[src/rtl/fmul_mant_sched.sv]
`default_nettype none
// ============================================================================
//  Module      : fmul_mant_sched
//  Description : Two-port scheduler for a shared, fixed-latency mantissa
//                multiplier. Round-robin arbitration between the two request
//                ports is combinational. The winning operand pair is
//                registered onto mul_a/mul_b with a one-cycle issue strobe.
//                A LAT-deep tag pipeline follows each issued operation through
//                the multiplier, so every product is routed back to the port
//                that requested it.
//  Revision    : 1.0  initial release
// ----------------------------------------------------------------------------
//  Parameters
//    W    mantissa operand width (product is 2*W)
//    LAT  multiplier latency in cycles, 1..8
//  Ports
//    clk, rst                       clock, asynchronous active-high reset
//    req{0,1}_valid/_a/_b/_ready    request ports (transfer on valid & ready)
//    mul_issue, mul_a, mul_b        registered operands to the multiplier
//    mul_p                          product, valid LAT cycles after mul_issue
//    rsp0_valid, rsp1_valid, rsp_p  registered per-port result strobe, product
//    busy                           an operation is issued or in flight
// ============================================================================
module fmul_mant_sched #(
  parameter int W   = 24,
  parameter int LAT = 3
) (
  input  logic           clk,
  input  logic           rst,
  input  logic           req0_valid,
  input  logic [W-1:0]   req0_a,
  input  logic [W-1:0]   req0_b,
  output logic           req0_ready,
  input  logic           req1_valid,
  input  logic [W-1:0]   req1_a,
  input  logic [W-1:0]   req1_b,
  output logic           req1_ready,
  output logic           mul_issue,
  output logic [W-1:0]   mul_a,
  output logic [W-1:0]   mul_b,
  input  logic [2*W-1:0] mul_p,
  output logic           rsp0_valid,
  output logic           rsp1_valid,
  output logic [2*W-1:0] rsp_p,
  output logic           busy
);

  // last_grant records the port that won the most recent transfer. It resets
  // to 1 so that port 0 wins the first tie after reset.
  logic           last_grant;
  logic           grant0;
  logic           grant1;
  logic           issue_port;

  // Tag pipeline: bit i is the tag i+1 cycles after its issue cycle. The tag
  // leaves stage LAT-1 in exactly the cycle the product is on mul_p.
  logic [LAT-1:0] tag_v;
  logic [LAT-1:0] tag_p;
  logic [LAT-1:0] tag_v_nxt;
  logic [LAT-1:0] tag_p_nxt;

  // --------------------------------------------------------------------------
  // Arbitration. Grants are masked while reset is asserted, so no transfer can
  // be seen by a requester during reset.
  // --------------------------------------------------------------------------
  always_comb begin
    grant0 = 1'b0;
    grant1 = 1'b0;
    if (!rst) begin
      if (req0_valid && (!req1_valid || last_grant)) begin
        grant0 = 1'b1;
      end else if (req1_valid) begin
        grant1 = 1'b1;
      end
    end
  end

  assign req0_ready = grant0;
  assign req1_ready = grant1;

  // --------------------------------------------------------------------------
  // Tag shift. A single-stage pipeline has no lower bits to shift up.
  // --------------------------------------------------------------------------
  generate
    if (LAT == 1) begin : g_tag_single
      assign tag_v_nxt = mul_issue;
      assign tag_p_nxt = issue_port;
    end else begin : g_tag_chain
      assign tag_v_nxt = {tag_v[LAT-2:0], mul_issue};
      assign tag_p_nxt = {tag_p[LAT-2:0], issue_port};
    end
  endgenerate

  // --------------------------------------------------------------------------
  // Issue register, tag pipeline and response register.
  // --------------------------------------------------------------------------
  always_ff @(posedge clk or posedge rst) begin
    if (rst) begin
      last_grant <= 1'b1;
      mul_issue  <= 1'b0;
      mul_a      <= '0;
      mul_b      <= '0;
      issue_port <= 1'b0;
      tag_v      <= '0;
      tag_p      <= '0;
      rsp0_valid <= 1'b0;
      rsp1_valid <= 1'b0;
      rsp_p      <= '0;
    end else begin
      mul_issue <= grant0 | grant1;
      // Operands hold their previous values when nothing is issued.
      if (grant0) begin
        mul_a      <= req0_a;
        mul_b      <= req0_b;
        issue_port <= 1'b0;
        last_grant <= 1'b0;
      end else if (grant1) begin
        mul_a      <= req1_a;
        mul_b      <= req1_b;
        issue_port <= 1'b1;
        last_grant <= 1'b1;
      end

      tag_v <= tag_v_nxt;
      tag_p <= tag_p_nxt;

      // Exiting tag steers the product to its port; rsp_p otherwise holds.
      rsp0_valid <= tag_v[LAT-1] & ~tag_p[LAT-1];
      rsp1_valid <= tag_v[LAT-1] &  tag_p[LAT-1];
      if (tag_v[LAT-1]) begin
        rsp_p <= mul_p;
      end
    end
  end

  assign busy = mul_issue | (|tag_v) | rsp0_valid | rsp1_valid;

endmodule
`default_nettype wire

[config.mk]
export PLATFORM = asap7
export DESIGN_NAME = fmul_mant_sched
export DESIGN_NICKNAME = d
export VERILOG_FILES = /design/src/rtl/fmul_mant_sched.sv
export SDC_FILE = /design/constraint.sdc
export NUM_CORES = 1
export LEC_CHECK = 0
export BUFFER_PORTS_ARGS = -buffer_cell BUFx2_ASAP7_75t_R
export CAP_MARGIN = 15
export CORE_MARGIN = 1.2
export CORE_UTILIZATION = 50
export CORNER = BC
export DETAILED_ROUTE_END_ITERATION = 6
export GPL_TIMING_DRIVEN = 1
export PLACE_DENSITY = 0.77
export RECOVER_POWER = 50
export SYNTH_ARGS = -nofsm -noshare
export SYNTH_HDL_FRONTEND = slang
export SYNTH_SLANG_ARGS = --single-unit
[constraint.sdc]
# times in ps, capacitances in fF
create_clock -name clk -period 290 [get_ports clk]
set_input_delay 14.5 -clock clk [delete_from_list [all_inputs] [get_ports clk]]
set_output_delay 14.5 -clock clk [all_outputs]
set_load 2 [all_outputs]
* After elaboration in Yosys (flattened, before gate mapping)
Index checks and enable logic that the tools add are counted.
Operators by class: multiplexer cells 11, bitwise logic cells 7, reductions and logical operators 5
Operators with widths (count):
- $mux 24 | 4
- $mux 1 | 7
- $or 1x1->1 | 4
- $reduce_or 3->1 | 1
- $and 1x1->1 | 2
- $reduce_bool 2->1 | 1
- $logic_and 1x1->1 | 1
- $logic_not 1->1 | 1
- $logic_or 1x1->1 | 1
- $not 1->1 | 1
Storage, ports and cells: register bits 107, logic and storage cells 33, bits of input ports 148, output and inout port bits 102

* Depth between registers and ports, before layout
Gate-level depths: netlist (run 1).
depth in word-level cells 7, gate-level depth with buffers 6, gate-level depth less buffers 4

* Worst setup path before layout (run 1)
Ideal clock, no wire load.
path kind input to output, from input rst, to output req1_ready, path slack 26.9 ps, data required time 275.5 ps, cell stages on the path 4, data arrival time 248.6 ps, cells stage by stage BUFx2 INVx1 BUFx2 OA211x2
Between the ends: word-level cells in the longest chain between the ends 1
Ends and longest elaborated chain:
- from (decl) | line 29 | input logic rst,
- $mux 1 | line 69 | if (!rst) begin
- to (decl) | line 37 | output logic req1_ready,
No other way between the ends.

* Worst setup path after layout (run 1)
from register last_grant, to output req0_ready
Between the ends: word-level cells in the longest chain between the ends 4
Ends and longest elaborated chain:
- from (decl) | line 50 | logic last_grant;
- from (signal assigned) | line 99 | last_grant <= 1'b1;
- from (signal assigned) | line 116 | last_grant <= 1'b0;
- from (signal assigned) | line 121 | last_grant <= 1'b1;
- $logic_or 1x1->1 | line 70 | if (req0_valid && (!req1_valid || last_grant)) begin
- $logic_and 1x1->1 | line 70
- $mux 1 | line 70
- $mux 1 | line 69
- to (decl) | line 33 | output logic req0_ready,
No other way between the ends.

==> flow_summary.toml, run 1 <==
[place]
hpwl_um = 1511
port_buffers = 249
gp_congestion = 0.5794
dp.cells = 978

[cts]
cts_setup_buffers = 0
cts_made_buffers = 9
clkSinkCount = 107
cts_tree = "built"
clkTransAtPathRegs_ps = 23
cts.path.max_buffers = 2
clock_latency_ps = 50
root_buffer = "BUFx4"
cts_max_level = 3

[cells_and_area]
antenna_cells = 0
drive_gt1_share_pct = 59.87
post-route-util_pct = 78.89
area_growth_syn_to_layout_pct = 53.08
nFillCells = 739
ff_latch_area_um2 = 40.56
multi_input_area_um2 = 34.12
nets = 1329
final_cells = 1280

[hold_path]
hold_class = "in -> reg"
hp-start = "req0_b[6]"

[yosys]
synth_cell_types = 23
synthArstFlopShare_pct = 100.0
synthFlopType = "DFFASRHQNx1"
ys_ff_latch = 107
synth_largest_area_cell = "DFFASRHQNx1"
synth_most_common_cell = "INVx1"
yosysWarningCount = 1
synth.top_cell.area_share_pct = 48.06
syn_area_per_cell_um2 = 0.1481
syn_inst = 570
synth_area_um2 = 84.40
ys_top_cells_by_count = "109 x INVx1, 107 x DFFASRHQNx1, 49 x AND2x2, 49 x AO21x1, 48 x AND3x1"
ys_top_cells_by_area = "DFFASRHQNx1 48%, OA31x2 12%, OA21x2 5.7%, OR4x1 5.7%, INVx1 5.6%"
ys_seq_area_share_pct = 48.06

[floorplan]
rows = 47
fp.dieArea_um2 = 236.9
pin_count = 250
core_area_um2 = 163.8
die_x_um = 15.39
die_height_um = 15.39
start_util_pct = 51.54

[global_routing]
grt_pass1_wl_um = 3796
grt_pass1_vias = 7327
grt-ovfl-total = 0
grt_max_degree = 88
grtUsageTotal_pct = 12.13

[worst_setup_path]
worstSetupEndpoint = "req0_ready"
startpoint = "last_grant"
path_class = "reg -> out"
cp-end-kind = "output pin"
critPathRequiredTime_ps = 276
reg2reg_depth = 5
crit_fanout = 50
rrSetupSlack_ps = 25
worst_setup_path_start_kind = "flip-flop"
cp.arrival_ps = 266
worstReg2RegStart = "last_grant"
r2r_end = "mul_a[21]"

[routing]
num_vias = 8180
routed_via_density = 6.391
drt-total-wl_um = 2517
wl_per_cell_um = 1.966
firstDrtPassIters = 4
antenna_left = 0
drt-initial-drc-count = 190
route.detailed.drc = 0

[run]
drv_cap = 0

[sta]
setup_viol = 0
period_share_pct = 96.81
tns_ps = 0
worst_slew_pin_slew_ps = 156.5
finalHoldViolations = 0
max_freq_mhz = 3562
report.final.slew_viol_count = 0
slew_headroom_pct = 51.09
period_needed_ps = 280.8
grt_setup_unrepaired = "false"
fin_skew_ps = 3.453

[outcome]
status = "finished, final reports clean"

[pwr]
pwr-share-clk_pct = 20.2
p_int_mw = 1.083
worst_ir_drop_vdd_v = 0.004129
power_frac_comb_pct = 42.9
seq_power_share_pct = 36.9
p_per_area_nw_per_um2 = 12580
power_leakage_nw = 61.08
p_sw_share_pct = 33.33
switchingPower_uw = 541.5
[repair_timing]
action / in CTS / in global routing
endpoints found under the hold margin: 97 / 30
resized for setup: 0 / 0
hold buffers: 202 / 83
[critical path: stages (launching register included)]
cell and delay, ps:
DFFASRHQNx1 56, AND2x4 43, OR3x2 39, INVx4 39, BUFx2 29
[routing by layer]
metal | vias to the layer above | global-route usage (%) | wire length (µm)
M1 | 3009 | - | -
M2 | 4278 | 26.49 | 804
M3 | 746 | 24.06 | 1220
M4 | 147 | 4.757 | 367
M5 | 0 | 4.208 | 125
M6 | 0 | 0 | 0
M7 | - | 0 | 0
[through the flow]
| stage | worst slack (ps) | instance area [µm²] | power, mW | hold slack [ps] |
|---|---|---|---|---|
| 2_1_floorplan | 26.88 | 89.04 | 1.000 | 16.80 |
| 3_3_place_gp | 50.17 | 106.2 | 1.153 | 28.38 |
| 3_5_place_dp | 45.28 | 106.2 | 1.158 | 28.51 |
| 4_1_cts | 6.515 | 122.9 | 1.573 | -13.64 |
| 5_1_grt | 2.170 | 129.2 | 1.674 | 0.2090 |
| 6_report | 9.241 | 129.2 | 1.625 | 1.149 |
[cells in the final DEF (no fill, tap or decap), types with 2 or more instances in the layout]
cell and n:
OR4x1 47, AND4x1 2, BUFx4 9, INVx1 109, AND2x2 49, OA21x2 47
INVx5 2, BUFx3 6, AND3x1 48, AO21x1 49, DFFASRHQNx1 107, OA31x2 47
AOI21x1 2, BUFx2 538, TIEHIx1 107, INVx4 2, NAND2x1 3
[kinds of logic after synthesis]
logic type	share of synthesized area (%)
AO/OA/AOI/OAI	23.63
buffers and inverters	11.47
flip-flops	48.06
other	0.05182
AND/OR/NAND/NOR	16.79
[area by class of cell]
type                            count  share of cell area [%]
Sequential cell                   107                   31.39
Tap cell                           94                   2.121
Inverter                          110                   3.758
Tie cell                          107                   3.622
Clock inverter                      5                  0.5529
Multi-Input combinational cell    300                   26.40
Clock buffer                       11                   1.027
Timing Repair Buffer              546                   31.12
[worst min-delay path by stage]
stage / slack, ps / endpoint / depth (start not counted)
3_3_place_gp: 28 / rsp_p[28] / 2
4_1_cts: -14 / mul_a[13] / 3
5_1_grt: 0.2 / mul_b[6] / 3
2_1_floorplan: 17 / rsp_p[0] / 1
3_5_place_dp: 29 / rsp_p[35] / 2
6_report: 1 / mul_b[6] / 3
[state kept, by name (all words and copies together), names as in the netlist]
signal	flops
issue_port	1
last_grant	1
mul_a	24
mul_b	24
mul_issue	1
rsp0_valid	1
rsp1_valid	1
rsp_p	48
tag_p	3
tag_v	3
[power groups by stage]
stage	sequential, mW	combinational (mW)	clock, mW
after floorplan	0.611	0.389	0
after detailed placement	0.612	0.546	0
after CTS	0.598	0.644	0.331
after global routing	0.603	0.726	0.346
after global placement	0.611	0.543	0
final	0.599	0.697	0.328
Power figures use the tool's default switching activity.
==> run 2: changes to the inputs <==
==> constraint.sdc (replaced) <==
# times in ps, capacitances in fF
create_clock -name clk -period 290 [get_ports clk]
set_input_delay 29 -clock clk [delete_from_list [all_inputs] [get_ports clk]]
set_output_delay 29 -clock clk [all_outputs]
set_load 2 [all_outputs]
==> flow_summary.toml, run 2 (synthesis results as in run 1) <==
[worst_setup_path]
path_class = "reg -> out"
cp_slowest_stage_delay_ps = 57
worst_setup_path_start_kind = "flip-flop"
cp-end-kind = "output pin"
rrSetupSlack_ps = 66
worstReg2RegStart = "last_grant"
critPathSlowestCell = "DFFASRHQNx1"
crit_fanout = 50
r2r_end = "mul_b[5]"
critPathRequiredTime_ps = 261
reg2reg_depth = 4
cp.arrival_ps = 239
crit_chain = "AND2x4, OR3x2, INVx4, BUFx2"

[cells_and_area]
final_cells = 1119
largest_reg_flops = 48
top_regs = "rsp_p x48, mul_a x24, mul_b x24"
multi_input_area_um2 = 34.12
nFillCells = 803
layout_commonest_cell = "BUFx2"
area_growth_syn_to_layout_pct = 38.64
drive_gt1_share_pct = 53.56
ff_latch_area_um2 = 40.56
mostFrequentLayoutCells = "377 x BUFx2, 109 x INVx1, 107 x DFFASRHQNx1, 107 x TIEHIx1"
antenna_cells = 0
regMostFlops = "rsp_p"
nets = 1168
fin_area_um2 = 117.0

[sta]
report.final.slew_viol_count = 0
finalHoldViolations = 0
grt_setup_unrepaired = "false"
tns_ps = 0
setup_viol = 0
slew_headroom_pct = 49.92
worst_slew_pin_slew_ps = 160.2
max_freq_mhz = 3734
setup_ws_ps = 22.21
fin_skew_ps = 3.944
period_share_pct = 92.34
period_needed_ps = 267.8

[floorplan]
pin_count = 250
fp.dieArea_um2 = 236.9
rows = 47
core_area_um2 = 163.8
die_height_um = 15.39
die_x_um = 15.39
start_util_pct = 51.54

[pwr]
power_leakage_nw = 53.86
p_per_area_nw_per_um2 = 12890
worst_ir_drop_vdd_v = 0.003908

[routing]
routed_via_density = 6.557
route.detailed.drc = 0
antenna_left = 0
num_vias = 7337
wl_per_cell_um = 2.029
drt-initial-drc-count = 206
firstDrtPassIters = 4
drt-total-wl_um = 2270

[hold_path]
hold_path_end = "mul_a[1]"
hold-path-cell-count = 3
hp-start = "req1_a[1]"
hold_class = "in -> reg"

[global_routing]
grtUsageTotal_pct = 10.97
grt-ovfl-total = 0
grt_max_degree = 53
grt_pass1_wl_um = 3402
grt_pass1_vias = 6518

[place]
dp.cells = 982
post_dp_cell_area_um2 = 106.6
gp_congestion = 0.5608
port_buffers = 249
hpwl_um = 1522
pre_cts_ws_ps = 71.38

[cts]
cts.path.max_buffers = 2
cts_max_level = 3
cts_setup_buffers = 0
root_buffer = "BUFx4"
clkSinkCount = 107
cts_made_buffers = 9
cts_tree = "built"
clock_latency_ps = 50
cts_resized = 0
clkTransAtPathRegs_ps = 23

[outcome]
status = "finished, final reports clean"

[run]
drv_cap = 0
[run 2: final cells by class]
type	count	share of cell area, %
multi-input combinational	300	29.16
tie	107	4.000
clock inverter	4	0.3239
tap	94	2.342
sequential	107	34.66
timing repair buffer	385	24.13
inverter	110	4.149
clock buffer	12	1.233
[run 2: worst max-delay path: cells and delay by family, from the launching register on]
kind	cells	cell delay (ps)
and+or+nand+nor	2	54
DFF	1	57
buffers and inverters	2	70
[run 2: how the worst max path moves through the flow]
| stage | start | end |
|---|---|---|
| after floorplan | rst | req1_ready |
| after CTS | last_grant | req0_ready |
| after detailed placement | req1_valid | mul_a[20] |
| after global routing | last_grant | req0_ready |
| final | last_grant | req0_ready |
| after global placement | req1_valid | mul_a[19] |
[run 2: power by group]
group / leakage [nW] / internal [mW] / switching, mW
Clock: 1.44 / 0.132 / 0.190
Sequential: 12.5 / 0.570 / 0.0287
Combinational: 39.9 / 0.306 / 0.282
Total: 53.9 / 1.01 / 0.501
[run 2: through the flow]
step,hold WS [ps],util (%),power [mW]
floorplan,30.83,-,0.9994
global placement,30.92,65.10,1.155
detailed placement,32.24,65.10,1.159
CTS,0.06724,70.00,1.499
global route,0.02008,71.45,1.556
finish,2.820,71.45,1.508
[run 2: what timing repair did]
item | 4_1_cts | 5_1_grt
setup endpoints to repair | 0 | 0
hold buffers | 85 | 36
endpoints found under the hold margin | 49 | 36
[run 2: routing by layer]
layer  up-vias  routed length [µm]  track usage [%]
M1        2687                   -                -
M2        3866                 760            24.16
M3         645                1042            20.08
M4         139                 345            5.731
M5           0                 121            4.309
M6           0                   0                0
M7           -                   0                0
==> run 3: changes to the inputs <==
Settings changed: RECOVER_POWER 50 to 25.
==> flow_summary.toml, run 3 (synthesis results as in run 1) <==
[outcome]
status = "finished, final reports clean"

[worst_setup_path]
crit_fanout = 50
worst_setup_path_start_kind = "flip-flop"
cp_slowest_stage_delay_ps = 57
critPathSlowestCell = "DFFASRHQNx1"
cp-end-kind = "output pin"
cp.arrival_ps = 239
path_class = "reg -> out"
crit_chain = "AND2x4, OR3x2, INVx4, BUFx2"
critPathRequiredTime_ps = 261

[cells_and_area]
layout_commonest_cell = "BUFx2"
drive_gt1_share_pct = 53.56
regMostFlops = "rsp_p"
nets = 1168
antenna_cells = 0
area_growth_syn_to_layout_pct = 38.66
nFillCells = 802
largest_reg_flops = 48
fin_area_um2 = 117.0
top_regs = "rsp_p x48, mul_a x24, mul_b x24"
mostFrequentLayoutCells = "376 x BUFx2, 109 x INVx1, 107 x DFFASRHQNx1, 107 x TIEHIx1"

[routing]
drt-total-wl_um = 2270
drt-initial-drc-count = 206
num_vias = 7337
route.detailed.drc = 0
drt-m2-wl_um = 760
antenna_left = 0
wl_m3_um = 1042
dr_wl_m4_um = 345
firstDrtPassIters = 4
wl_per_cell_um = 2.029
routed_via_density = 6.557

[cts]
cts_setup_buffers = 0
clkTransAtPathRegs_ps = 23
root_buffer = "BUFx4"
clkSinkCount = 107
clock_latency_ps = 50
cts.path.max_buffers = 2
cts_max_level = 3
cts_tree = "built"
cts_made_buffers = 9
cts_resized = 0

[sta]
tns_ps = 0
grt_setup_unrepaired = "false"
period_share_pct = 92.34
slew_headroom_pct = 49.92
period_needed_ps = 267.8
report.final.slew_viol_count = 0
setup_viol = 0
fin_skew_ps = 3.940
finalHoldViolations = 0
max_freq_mhz = 3734
worst_slew_pin_slew_ps = 160.2

[run]
drv_cap = 0

[floorplan]
rows = 47
die_height_um = 15.39
die_x_um = 15.39
start_util_pct = 51.54
fp.dieArea_um2 = 236.9
core_area_um2 = 163.8
pin_count = 250

[global_routing]
grt_pass1_wl_um = 3402
grt-ovfl-total = 0
grtUsageTotal_pct = 10.97
grt_max_degree = 53
grt_pass1_vias = 6518

[pwr]
p_int_mw = 1.007
power_leakage_nw = 53.88
worst_ir_drop_vdd_v = 0.003908
switchingPower_uw = 500.7
p_sw_share_pct = 33.20
p_per_area_nw_per_um2 = 12890
finalPower_mw = 1.508
pwr-share-clk_pct = 21.3
seq_power_share_pct = 39.7
power_frac_comb_pct = 39.0

[hold_path]
hold_class = "in -> reg"

[place]
port_buffers = 249
gp_congestion = 0.5608
hpwl_um = 1522
post_dp_cell_area_um2 = 106.6
run 3: changes by cell type in the layout (fill, tap and decap cells not counted):
cell and change:
BUFx2 -1, BUFx3 +1
run 3: cell type report:
| cell class | instances | area (µm²) | share of cell area [%] |
|---|---|---|---|
| Sequential cell | 107 | 40.56 | 34.66 |
| Multi-Input combinational cell | 300 | 34.12 | 29.15 |
| Timing Repair Buffer | 385 | 28.26 | 24.14 |
| Inverter | 110 | 4.855 | 4.148 |
| Tie cell | 107 | 4.680 | 3.999 |
| Tap cell | 94 | 2.741 | 2.342 |
| Clock buffer | 12 | 1.443 | 1.233 |
| Clock inverter | 4 | 0.3791 | 0.3239 |
run 3: final timing paths:
path                            cells past startpoint  startpoint  slack [ps]          to
worst max-delay path                                4  last_grant          22  req0_ready
worst min-delay path                                3   req1_a[1]           3    mul_a[1]
worst max register to register                      4  last_grant          66    mul_b[5]
worst min register to register                      1    tag_p[1]          30    tag_p[2]
max in group asynchronous                           4         rst          74   rsp_p[14]
min in group asynchronous                           2         rst          34   mul_issue
run 3: critical path, delay by kind of cell (launching register included):
kind	cells	cell delay [ps]
flip-flops	1	57
AND/OR/NAND/NOR	2	54
buffers and inverters	2	70
run 3: power by group through the flow:
stage / combinational (mW) / clock [mW] / sequential, mW
floorplan: 0.389 / 0 / 0.610
global placement: 0.545 / 0 / 0.610
detailed placement: 0.548 / 0 / 0.612
CTS: 0.574 / 0.327 / 0.598
global route: 0.613 / 0.342 / 0.602
finish: 0.588 / 0.322 / 0.598
run 3: what timing repair did:
item,4_1_cts,5_1_grt
setup endpoints to repair,0,0
hold buffers,85,36
endpoints found under the hold margin,49,36
run 3: per-stage QoR:
| step | utilization (%) | setup WS, ps | hold slack (ps) | instances |
|---|---|---|---|---|
| finish | 71.46 | 22.21 | 2.820 | 1119 |
| global route | 71.46 | 16.35 | 0.02008 | 1119 |
| global placement | 65.10 | 74.45 | 30.92 | 982 |
| CTS | 70.00 | 22.53 | 0.06724 | 1083 |
| detailed placement | 65.10 | 71.38 | 32.24 | 982 |
| floorplan | - | 45.58 | 30.83 | 676 |
run 3: per-layer routing:
metal	GRT usage, %	up-vias	part of all wire [%]
M7	0	-	0
M6	0	0	0
M5	4.309	0	5.3
M4	5.731	139	15
M3	20.08	645	46
M2	24.16	3866	33
M1	-	2687	-
